File: src/rtl/uart_rx_deser.sv
// uart_rx_deser: UART 8N1 receive deserializer.
//   Synchronizes the asynchronous rx line, finds the start bit, samples each
//   data bit and the stop bit at mid-bit and presents the received byte on
//   data_out with a data_ready level that holds until the host acknowledges it.
// Ports:
//   clk           system clock, rising edge
//   reset         asynchronous, active-low; clears all state
//   rx            serial line, idle high, asynchronous to clk
//   data_ack      1-cycle pulse; host consumed data_out (clears all flags)
//   data_out      last good byte received
//   data_ready    new byte waiting in data_out
//   framing_error sticky; a stop bit was sampled low
//   overrun       sticky; a byte landed while data_ready was still set
//   busy          high whenever the receiver is not idle
module uart_rx_deser #(
    parameter int CLKS_PER_BIT = 4,
    parameter int DATA_BITS    = 8
) (
    input  logic                 clk,
    input  logic                 reset,
    input  logic                 rx,
    input  logic                 data_ack,
    output logic [DATA_BITS-1:0] data_out,
    output logic                 data_ready,
    output logic                 framing_error,
    output logic                 overrun,
    output logic                 busy
);

    localparam int CW = $clog2(CLKS_PER_BIT);
    localparam int BW = (DATA_BITS > 1) ? $clog2(DATA_BITS) : 1;

    localparam logic [CW-1:0] CNT_HALF = CW'(CLKS_PER_BIT / 2 - 1);
    localparam logic [CW-1:0] CNT_LAST = CW'(CLKS_PER_BIT - 1);
    localparam logic [BW-1:0] IDX_LAST = BW'(DATA_BITS - 1);

    typedef enum logic [2:0] {
        S_IDLE,
        S_START,
        S_DATA,
        S_STOP,
        S_BREAK
    } state_t;

    state_t                 state, state_nxt;
    logic                   rx_m, rx_s;
    logic [CW-1:0]          cnt;
    logic [BW-1:0]          bit_idx;
    logic [DATA_BITS-1:0]   shift_reg;

    logic                   cnt_clr;
    logic                   idx_clr;
    logic                   shift_en;
    logic                   load;
    logic                   ferr_set;

    // Two-flop synchronizer; both flops reset to the idle line level.
    always_ff @(posedge clk or negedge reset) begin
        if (!reset) begin
            rx_m <= 1'b1;
            rx_s <= 1'b1;
        end else begin
            rx_m <= rx;
            rx_s <= rx_m;
        end
    end

    always_ff @(posedge clk or negedge reset) begin
        if (!reset) begin
            state <= S_IDLE;
        end else begin
            state <= state_nxt;
        end
    end

    // IDLE and BREAK hold cnt at zero, so every state is entered with cnt==0.
    always_comb begin
        state_nxt = state;
        cnt_clr   = 1'b0;
        idx_clr   = 1'b0;
        shift_en  = 1'b0;
        load      = 1'b0;
        ferr_set  = 1'b0;
        case (state)
            S_IDLE: begin
                cnt_clr = 1'b1;
                if (!rx_s) state_nxt = S_START;
            end
            S_START: begin
                if (cnt == CNT_HALF) begin
                    cnt_clr   = 1'b1;
                    idx_clr   = 1'b1;
                    state_nxt = rx_s ? S_IDLE : S_DATA;
                end
            end
            S_DATA: begin
                if (cnt == CNT_LAST) begin
                    cnt_clr  = 1'b1;
                    shift_en = 1'b1;
                    if (bit_idx == IDX_LAST) state_nxt = S_STOP;
                end
            end
            S_STOP: begin
                if (cnt == CNT_LAST) begin
                    cnt_clr = 1'b1;
                    if (rx_s) begin
                        load      = 1'b1;
                        state_nxt = S_IDLE;
                    end else begin
                        ferr_set  = 1'b1;
                        state_nxt = S_BREAK;
                    end
                end
            end
            S_BREAK: begin
                cnt_clr = 1'b1;
                if (rx_s) state_nxt = S_IDLE;
            end
            default: begin
                cnt_clr   = 1'b1;
                state_nxt = S_IDLE;
            end
        endcase
    end

    always_ff @(posedge clk or negedge reset) begin
        if (!reset) begin
            cnt       <= '0;
            bit_idx   <= '0;
            shift_reg <= '0;
        end else begin
            cnt <= cnt_clr ? '0 : cnt + CW'(1);
            if (idx_clr) begin
                bit_idx <= '0;
            end else if (shift_en) begin
                bit_idx <= bit_idx + BW'(1);
            end
            // LSB-first line: shift in at the MSB so the first bit ends in bit 0.
            if (shift_en) begin
                shift_reg <= {rx_s, shift_reg[DATA_BITS-1:1]};
            end
        end
    end

    // A load coinciding with data_ack keeps data_ready set and does not count
    // as an overrun; the ack still clears any older overrun.
    always_ff @(posedge clk or negedge reset) begin
        if (!reset) begin
            data_out      <= '0;
            data_ready    <= 1'b0;
            framing_error <= 1'b0;
            overrun       <= 1'b0;
        end else begin
            if (load) begin
                data_out <= shift_reg;
            end

            if (load) begin
                data_ready <= 1'b1;
            end else if (data_ack) begin
                data_ready <= 1'b0;
            end

            if (load && data_ready && !data_ack) begin
                overrun <= 1'b1;
            end else if (data_ack) begin
                overrun <= 1'b0;
            end

            if (ferr_set) begin
                framing_error <= 1'b1;
            end else if (data_ack) begin
                framing_error <= 1'b0;
            end
        end
    end

    assign busy = (state != S_IDLE);

endmodule
File: config.mk
export PLATFORM = ihp-sg13g2
export DESIGN_NAME = uart_rx_deser
export DESIGN_NICKNAME = d
export VERILOG_FILES = /design/src/rtl/uart_rx_deser.sv
export SDC_FILE = /design/constraint.sdc
export NUM_CORES = 1
export LEC_CHECK = 0
export BUFFER_PORTS_ARGS = -buffer_cell sg13g2_buf_2
export CAP_MARGIN = 20
export CELL_PAD_IN_SITES_DETAIL_PLACEMENT = 1
export CELL_PAD_IN_SITES_GLOBAL_PLACEMENT = 1
export CORE_MARGIN = 35
export CORE_UTILIZATION = 44
export CTS_BUF_LIST = sg13g2_buf_4 sg13g2_buf_8
export DETAILED_ROUTE_END_ITERATION = 10
export GPL_TIMING_DRIVEN = 0
export PLACE_DENSITY = 0.84
export SLEW_MARGIN = 25
export SYNTH_ARGS = -nofsm -noshare
export SYNTH_HDL_FRONTEND = slang
export SYNTH_SLANG_ARGS = --single-unit
File: constraint.sdc
create_clock -name clk -period 1.1 [get_ports clk]
set_clock_uncertainty 0.05 [all_clocks]
set_input_delay 0.11 -clock clk [delete_from_list [all_inputs] [get_ports clk]]
set_output_delay 0.11 -clock clk [all_outputs]
set_load 0.05 [all_outputs]
# Yosys cells after proc, flatten, opt, wreduce, memory -nomap -nowiden
# Cells that the tools add are included.
[word_totals] register_bits=29 inputBits=4 out_inout_bits=12 wordCells=63
[classes] n_mux=27 reduce_logical=11 eq_ne=13 add_sub_neg=2
[ops] cell="two-way mux 3 bit" count=9
[ops] cell="case mux 3 bit (5 select lines)" count=1
[ops] cell="two-way mux 1 bit" count=14
[ops] cell="inequality test 2 bit (second input constant)" count=6
[ops] cell="nonzero test 2 bit" count=4
[ops] cell="equality test 3 x 2 -> 1 bit (second input constant)" count=2
[ops] cell="equality test 3 bit (second input constant)" count=2
[ops] cell="AND reduction 6 bit" count=1
[ops] cell="two-way mux 2 bit" count=2
[ops] cell="adder 3 x 1 -> 3 bit (second input constant)" count=1
[ops] cell="equality test 3 x 1 -> 1 bit (second input constant)" count=1
[ops] cell="zero test 3 bit" count=1
[ops] cell="nonzero test 3 bit" count=1
[ops] cell="adder 2 x 1 -> 2 bit (second input constant)" count=1
[ops] cell="equality test 2 x 1 -> 1 bit (second input constant)" count=1
[ops] cell="equality test 2 bit (second input constant)" count=1
[ops] cell="logical AND 1 bit" count=2
[ops] cell="case mux 1 bit (2 select lines)" count=1
[ops] cell="OR reduction 2 bit" count=1
[ops] cell="zero test 1 bit" count=1

# Depth between registers and ports, before layout
# Gate-level depths: netlist (run 1).
[logic_depth] depth_word=6 mapped_depth=4 mapped_depth_nobuf=3

# Worst setup path after synthesis (run 1)
# Ideal clock, no wire load.
[synth_timing] kind="register -> register" startpoint="register cnt[1]" endpoint="register data_out[0]" stages_incl_launch_ff=4 setup_slack_ps=-5 t_required_ps=927 arrival_ps=932 period_less_slack_ps=1105 path_buffers=0 path_cell_list="dfrbpq_1 > nand3_1 > nor3_2 > mux2_1"
[synth_between] elab_chain_cells=3
[synth_rtl] item="from (decl)" line_no="47" rtl="logic [CW-1:0] cnt;"
[synth_rtl] item="from (signal assigned)" line_no="132" rtl="cnt <= cnt_clr ? '0 : cnt + CW'(1);"
[synth_rtl] item="equality test 2 bit" line_no="104" rtl="if (cnt == CNT_LAST) begin"
[synth_rtl] item="two-way mux 1 bit" line_no="104"
[synth_rtl] item="two-way mux 1 bit" line_no="84" rtl="case (state)"
[synth_rtl] item="to (signal assigned)" line_no="155" rtl="data_out <= shift_reg;"
[synth_rtl] item="to (decl)" line_no="23" rtl="output logic [DATA_BITS-1:0] data_out,"
# Every way passes these cells.
# A chain may end at the register's enable or synchronous reset.

# Worst setup path after layout (run 1)
[layout_timing] startpoint="register state[1]" endpoint="register data_out[3]"
[layout_between] elab_chain_cells=2
[layout_rtl] item="from (decl)" line_no="45" rtl="state_t state, state_nxt;"
[layout_rtl] item="from (signal assigned)" line_no="72" rtl="state <= state_nxt;"
[layout_rtl] item="equality test 3 x 2 -> 1 bit" line_no="84"
[layout_rtl] item="two-way mux 1 bit" line_no="84"
# Every way passes these cells.

==> metrics.md, run 1 <==
| Metric | Value |
|---|---|
| Crit-path max FO | `8` |
| Clk Tree Root Cell | `buf_4` |
| DRC errors left | `0` |
| Metal3 Usage GRT | `around 4.9%` |
| Core Rows | `18` |
| Tot Pwr | `3.19 mW` |
| HPWL after DPL | `2930 um` |
| Crit Path Category | `flip-flop to flip-flop` |
| Synth Net Count | `about 100` |
| Clk Latency, worst-skew pair | `0.22 ns` |
| Static Leak | `133 nW` |
| Peak supply drop | `4.95 mV` |
| Num ports | `16` |
| Seq. cell area | `approximately 1400 um^2` |
| Total track usage | `2.94%` |
| Synth top cells by count | `dfrbpq_1, mux2_1, a21oi_1` |
| Placed Area | `2420 um^2` |
| Num CTS Buffers | `9` |
| Final WL | `4220 um` |
| Gate count of the mapped netlist | `97` |
| Min-delay worst type | `flip-flop to flip-flop` |
| Slowest cell on the critical path | `dfrbpq_2` |
| Crit path depth | `6` |
| Crit-path cells | `buf_8 -> nand3_1 -> buf_4 -> nor3_2 -> buf_8 -> mux2_1` |
| Pin count of the biggest net entering global routing | `9` |
| GR Metal2 Demand/Resource | `7.12%` |
| Filler instances | `297` |
| Slowest cell delay on critical path | `0.21 ns` |
| Failing checks | `setup timing` |
| PwrDens | `1170 nW/um^2` |
| Unrepaired setup endpoints after global routing | `yes` |
| Initial antenna violation count | `0` |
| Clock Sinks | `29` |
| Synth warn | `1` |
| Pin slew with the least headroom to its limit | `between 0.3 and 0.4 ns` |
| Die H | `between 100 and 150 um` |
| First-pass DRT Iterations | `4` |
| Critical Path Sink | `data_out[3]` |
| Multi-input logic area | `762 um^2` |
| Worst setup path startpoint | `state[1]` |
| Initial Utilization | `46.1%` |
| Largest delay share family, worst path | `buffers and inverters` |
| Worst rel slew slack | `around 87%` |
| Ratio of cells with drive above 1 in the final layout | `29.6%` |
| Antenna Cells | `0` |
| Pre-CTS WS | `-0.316 ns` |
| Area grow syn2layout | `23.0%` |
| Ranking of synthesized cells by area | `dfrbpq_1, mux2_1, a21oi_1` |
| Htree depth | `3` |
| WP data required | `1.15 ns` |
| Crit path capture type | `flip-flop` |
| Tcrit/Tclk final | `100%` |
| Avg Vias per Cell | `6.34` |
| R2R Setup Slk | `-0.002 ns` |
| Cell variety after synth | `26` |
| Fin crit period | `1.10 ns` |
| Core Area | `between 4000 and 5000 um^2` |
| CP dominant cell by count | `buf_8` |
| Worst Reg2Reg Path Length in Cells | `6` |
| Max-fanout violation count | `0` |
| Post-synth top area share | `between 60% and 70%` |
| CP Launch Type | `flip-flop` |
| Status | `finished, violations left` |
| Flops & latches, synth | `29` |
| CTS Buffer Depth | `2` |
| Via count | `900` |
| Ys flop type | `dfrbpq_1` |
| Metal4 usage in global routing | `0%` |
| Endpoints failing setup | `2` |
| Vias in the first global route | `973` |
| CTS tree | `done` |
| GR Overflow Total | `0` |
| Die area | `19900 um^2` |
| Yosys top cell by area | `dfrbpq_1` |
| Final core occ | `a little under three fifths` |
| Finished Cell Area | `2730 um^2` |
| DR WL/cell | `approximately 30 um` |
| N_taps | `0` |
| Layout Nets | `145` |
| Max-Cap Viols | `0` |
| Initial DRC count | `17` |
| Most numerous cell in the Yosys netlist | `dfrbpq_1` |
| Final-report hold violation count | `0` |
| Die Wd | `around 140 um` |
| Worst path bufs/invs | `3` |
| Reg-to-Reg End | `data_out[3]` |
| Slew Viols, Final | `0` |
| GRT busiest layer | `Metal2` |
| Reg2reg start | `state[1]` |
| Syn Area/Cell | `22.8 um^2` |
| Final GP Congestion | `0.493` |
| Final Worst Setup Slack | `-0.00183 ns` |
| Port Buffer Count | `15` |
| Sequential share of the synthesized area | `roughly 64%` |
| Critical Path AT | `1.15 ns` |
| Global-route wire length before repair | `6290 um` |
| Worst-path clk slew | `0.04 ns` |
| Mapped Area | `between 2000 and 2500 um^2` |
| Achievable Freq | `0.908 GHz` |
| Post-route ant nets | `0` |
-- final cells by class --
class                           instances  area share, %
Multi-Input combinational cell         62           28.0
Clock inverter                          3          0.599
Buffer                                  1          0.266
Sequential cell                        29           52.3
Inverter                                4          0.866
Clock buffer                            9           4.79
Timing Repair Buffer                   34           13.2
-- power by group --
part	internal, mW	switching [mW]
sequential	1.74	0.126
combinational	0.345	0.421
clock	0.306	0.251
-- layer usage --
layer,part of all wire [%],routed length (um),up-vias
Metal3,44,1850,16
Metal2,53,2240,428
Metal4,3.0,126,0
Metal1,-,-,456
Metal5,0,0,-
-- cells by family (layout without fill, tap and decap cells) --
logic type	Yosys count	after routing	synth area share [%]
compound gates	13	13	5.90
buf+inv	6	51	2.38
flops	29	29	64.1
mux	15	15	12.3
simple gates	33	33	14.7
xor+xnor	1	1	0.655
-- cell usage in the layout, fill, tap and decap left out, drive strengths merged --
| master | instances |
|---|---|
| buf | 42 |
| dfrbpq | 29 |
| mux2 | 15 |
| a21oi | 7 |
| inv | 7 |
| nand2b | 5 |
| nor2b | 4 |
| nand2 | 3 |
| nand3 | 3 |
| o21ai | 3 |
| nor2 | 3 |
| nor3 | 3 |
| nor4 | 3 |
| nand3b | 2 |
| a221oi | 2 |
| nand4 | 2 |
| dlygate4sd3 | 2 |
| or2 | 2 |
| and3 | 1 |
| and2 | 1 |
| xnor2 | 1 |
| or3 | 1 |
| a22oi | 1 |
-- how the worst min path moves through the flow --
stage | cells after the start | from | endpoint
after floorplan | 1 | rx | rx_m
after global placement | 0 | rx_m | rx_s
after detailed placement | 0 | rx_m | rx_s
after CTS | 2 | data_ack | framing_error
after global routing | 0 | rx_m | rx_s
final | 0 | rx_m | rx_s
-- worst reg2reg max path, stage by stage, from the launching register on --
cell	delay, ns
dfrbpq_2	0.21
buf_8	0.08
nand3_1	0.11
buf_4	0.12
nor3_2	0.12
buf_8	0.13
mux2_1	0.16
-- timing repair --
item	4_1_cts	5_1_grt
gates cloned	0	0
pin swaps	3	3
gates resized for setup	9	7
setup buffers	5	3
hold buffers	1	1
endpoints found under the hold margin	1	1
endpoints found under the setup margin	22	19
-- stage by stage --
| step | setup TNS (ns) | cells | hold slack [ns] |
|---|---|---|---|
| final | -0.00201 | 142 | 0.137 |
| after global routing | -0.611 | 142 | 0.144 |
| after CTS | 0 | 138 | 0.000839 |
| after detailed placement | -3.88 | 121 | 0.137 |
| after global placement | -1.36 | 112 | 0.134 |
| after floorplan | 0 | 97 | 0.111 |
No activity file was read; power rests on OpenSTA's default activity.
==> inputs of run 2 (changes only) <==
--- a/config.mk
+++ b/config.mk
@@ -15,6 +15,7 @@
 export DETAILED_ROUTE_END_ITERATION = 10
 export GPL_TIMING_DRIVEN = 0
 export PLACE_DENSITY = 0.84
+export REMOVE_ABC_BUFFERS = 1
 export SLEW_MARGIN = 25
 export SYNTH_ARGS = -nofsm -noshare
 export SYNTH_HDL_FRONTEND = slang
==> constraint.sdc (replaced) <==
create_clock -name clk -period 1.1 [get_ports clk]
set_clock_uncertainty 0.05 [all_clocks]
set_input_delay 0.11 -clock clk [delete_from_list [all_inputs] [get_ports clk]]
set_output_delay 0.11 -clock clk [all_outputs]
set_load 0.005 [all_outputs]
==> run 2 against run 1 <==
Compared with the run above:
- the run now ends clean
- combinational power fell by 23%
- routed wire length rose by 5.5%
- hold slack improved by 0.0099 ns
- register-to-register slack improved by 0.03 ns
- non-clock buffer count fell by 2
==> metrics.md, run 2 (synthesis results as in run 1) <==
| Metric | Value |
|---|---|
| Status | `complete, no violations` |
| Peak supply drop | `4.73 mV (-4.3%)` |
| Port Buffer Count | `15 (unchanged)` |
| Largest delay share family, worst path | `simple AND/OR/NAND/NOR gates` |
| Clk Latency, worst-skew pair | `0.22 ns (about the same)` |
| Seq pwr share | `61.6% (+3.1 points)` |
| Clock share of power | `18.8% (+1.3 points)` |
| Num CTS Buffers | `9 (unchanged)` |
| Worst rel slew slack | `90.4% (+3.4 points)` |
| Power Internal | `2.34 mW (-2.2%)` |
| Max-Cap Viols | `0 (unchanged)` |
| Commonest non-fill, non-tap cell in the layout | `dfrbpq_1` |
| Htree depth | `3 (unchanged)` |
| Die area | `19900 um^2 (unchanged)` |
| Crit-path max FO | `8 (unchanged)` |
| GR Overflow Total | `0 (unchanged)` |
| Initial Utilization | `46.1% (unchanged)` |
| Min-delay worst type | `flip-flop to flip-flop` |
| Setup TNS | `0 ns (+0.00201 ns)` |
| CP Launch Type | `flip-flop` |
| PwrDens | `1130 nW/um^2 (-3.8%)` |
| First-pass DRT Iterations | `4 (unchanged)` |
| Achievable Freq | `0.931 GHz (+2.6%)` |
| Vias in the first global route | `937 (-3.7%)` |
| P_sw | `0.684 mW (-14%)` |
| Crit Path Category | `flip-flop to flip-flop` |
| Post-route insts no fill | `140 (-1.4%)` |
| Slew Viols, Final | `0 (unchanged)` |
| Slowest cell on the critical path | `dfrbpq_1` |
| Slowest cell delay on critical path | `0.18 ns (-0.03 ns)` |
| Static Leak | `135 nW (+1.6%)` |
| Endpoints failing setup | `0 (-2)` |
| Antenna Cells | `0 (unchanged)` |
| Via count | `908 (+0.89%)` |
| DR WL/cell | `31.8 um (+7.0%)` |
| Clock Sinks | `29 (unchanged)` |
| Final WL | `4450 um (+5.5%)` |
| Layout Nets | `143 (-1.4%)` |
| Clk Tree Root Cell | `buf_4` |
| Commonest cells after routing, fill and taps aside | `dfrbpq_1, buf_2, mux2_1` |
| Core Rows | `18 (unchanged)` |
| Pin slew with the least headroom to its limit | `0.240 ns (-0.0860 ns)` |
| Max-fanout violation count | `0 (unchanged)` |
| Initial DRC count | `31 (+14)` |
| Die H | `141 um (unchanged)` |
| Cell Count Post-Placement | `119 (-1.7%)` |
| DRC errors left | `0 (unchanged)` |
| Worst-path clk slew | `0.04 ns (about the same)` |
| Crit path capture type | `flip-flop` |
| N_taps | `0 (unchanged)` |
| Ratio of cells with drive above 1 in the final layout | `27.9% (-1.7 points)` |
| Critical Path AT | `1.12 ns (-0.03 ns)` |
| Area grow syn2layout | `21.2%` |
| Switching share of power | `22.6% (-2.4 points)` |
| Filler instances | `299 (+0.67%)` |
| CTS tree | `done` |
| Pin count of the biggest net entering global routing | `9 (unchanged)` |
| CTS Buffer Depth | `2 (unchanged)` |
| Total track usage | `3.14% (+0.19 points)` |
| Avg Vias per Cell | `6.49 (+2.3%)` |
| Global-route wire length before repair | `6640 um (+5.5%)` |
| Die Wd | `141 um (unchanged)` |
| Core Area | `4800 um^2 (unchanged)` |
| Initial antenna violation count | `0 (unchanged)` |
| Post-route ant nets | `0 (unchanged)` |
| WP data required | `1.15 ns (about the same)` |
| Tcrit/Tclk final | `97.7% (-2.5 points)` |
| HPWL after DPL | `2970 um (+1.3%)` |
| Crit-path cells | `buf_2 -> nand2b_2 -> nor3_2 -> buf_8 -> mux2_1` |
| Final-report hold violation count | `0 (unchanged)` |
| Fin crit period | `1.07 ns (-0.0275 ns)` |
| Worst path bufs/invs | `2 (-1)` |
| Num ports | `16 (unchanged)` |
| Combinational share of power | `19.6% (-4.4 points)` |
| Final GP Congestion | `0.476 (-3.5%)` |
## run 2: metal layers
metal   part of all wire [%]  track usage, %  up-vias  routed length (um)
Metal2                    58            8.43      436                2600
Metal3                    40            4.54       16                1790
Metal5                     0               0        -                   0
Metal1                     -               -      456                   -
Metal4                   1.4               0        0                  61
## run 2: final cells by class
cell class	instances	area [um^2]	area share [%]
multi-input combinational	62	762	28.4
timing repair buffer	33	330	12.3
inverter	4	21.8	0.811
sequential	29	1420	53.0
clock buffer	9	131	4.86
clock inverter	3	16.3	0.608
## run 2: path summary, 6_finish.rpt
path                            startpoint  slack, ns  cells after the start           to
worst min-delay path                  rx_m       0.15                      0         rx_s
max in group asynchronous            reset       0.38                      4  data_out[3]
worst max-delay path              state[2]       0.03                      5  data_out[7]
worst min register to register        rx_m       0.15                      0         rx_s
min in group asynchronous            reset       0.16                      2     state[2]
worst max register to register    state[2]       0.03                      5  data_out[7]
## run 2: metrics by stage
stage / setup slack, ns / hold WS, ns / cell area, um^2 / utilization [%] / power, mW
after floorplan: -0.0127 / 0.111 / 2180 / - / 2.16
after global placement: -0.196 / 0.134 / 2320 / 48.3 / 2.32
after detailed placement: -0.189 / 0.138 / 2390 / 49.7 / 2.38
after CTS: 0.00932 / 0.147 / 2660 / 55.3 / 3.01
after global routing: -0.0180 / 0.157 / 2690 / 55.9 / 3.17
final: 0.0256 / 0.147 / 2690 / 55.9 / 3.02
## run 2: what timing repair did
| action | 4_1_cts | 5_1_grt |
|---|---|---|
| hold endpoints to repair | 2 | 0 |
| setup endpoints to repair | 16 | 10 |
| setup buffers | 5 | 2 |
| resized for setup | 6 | 5 |
| hold buffers | 2 | 0 |
| pin swaps | 2 | 2 |
## run 2: power groups by stage
stage / Combinational (mW) / Clock (mW) / Sequential [mW]
floorplan: 0.301 / 0 / 1.86
detailed placement: 0.513 / 0 / 1.87
finish: 0.592 / 0.569 / 1.86
CTS: 0.574 / 0.576 / 1.86
global route: 0.650 / 0.630 / 1.89
global placement: 0.421 / 0 / 1.90
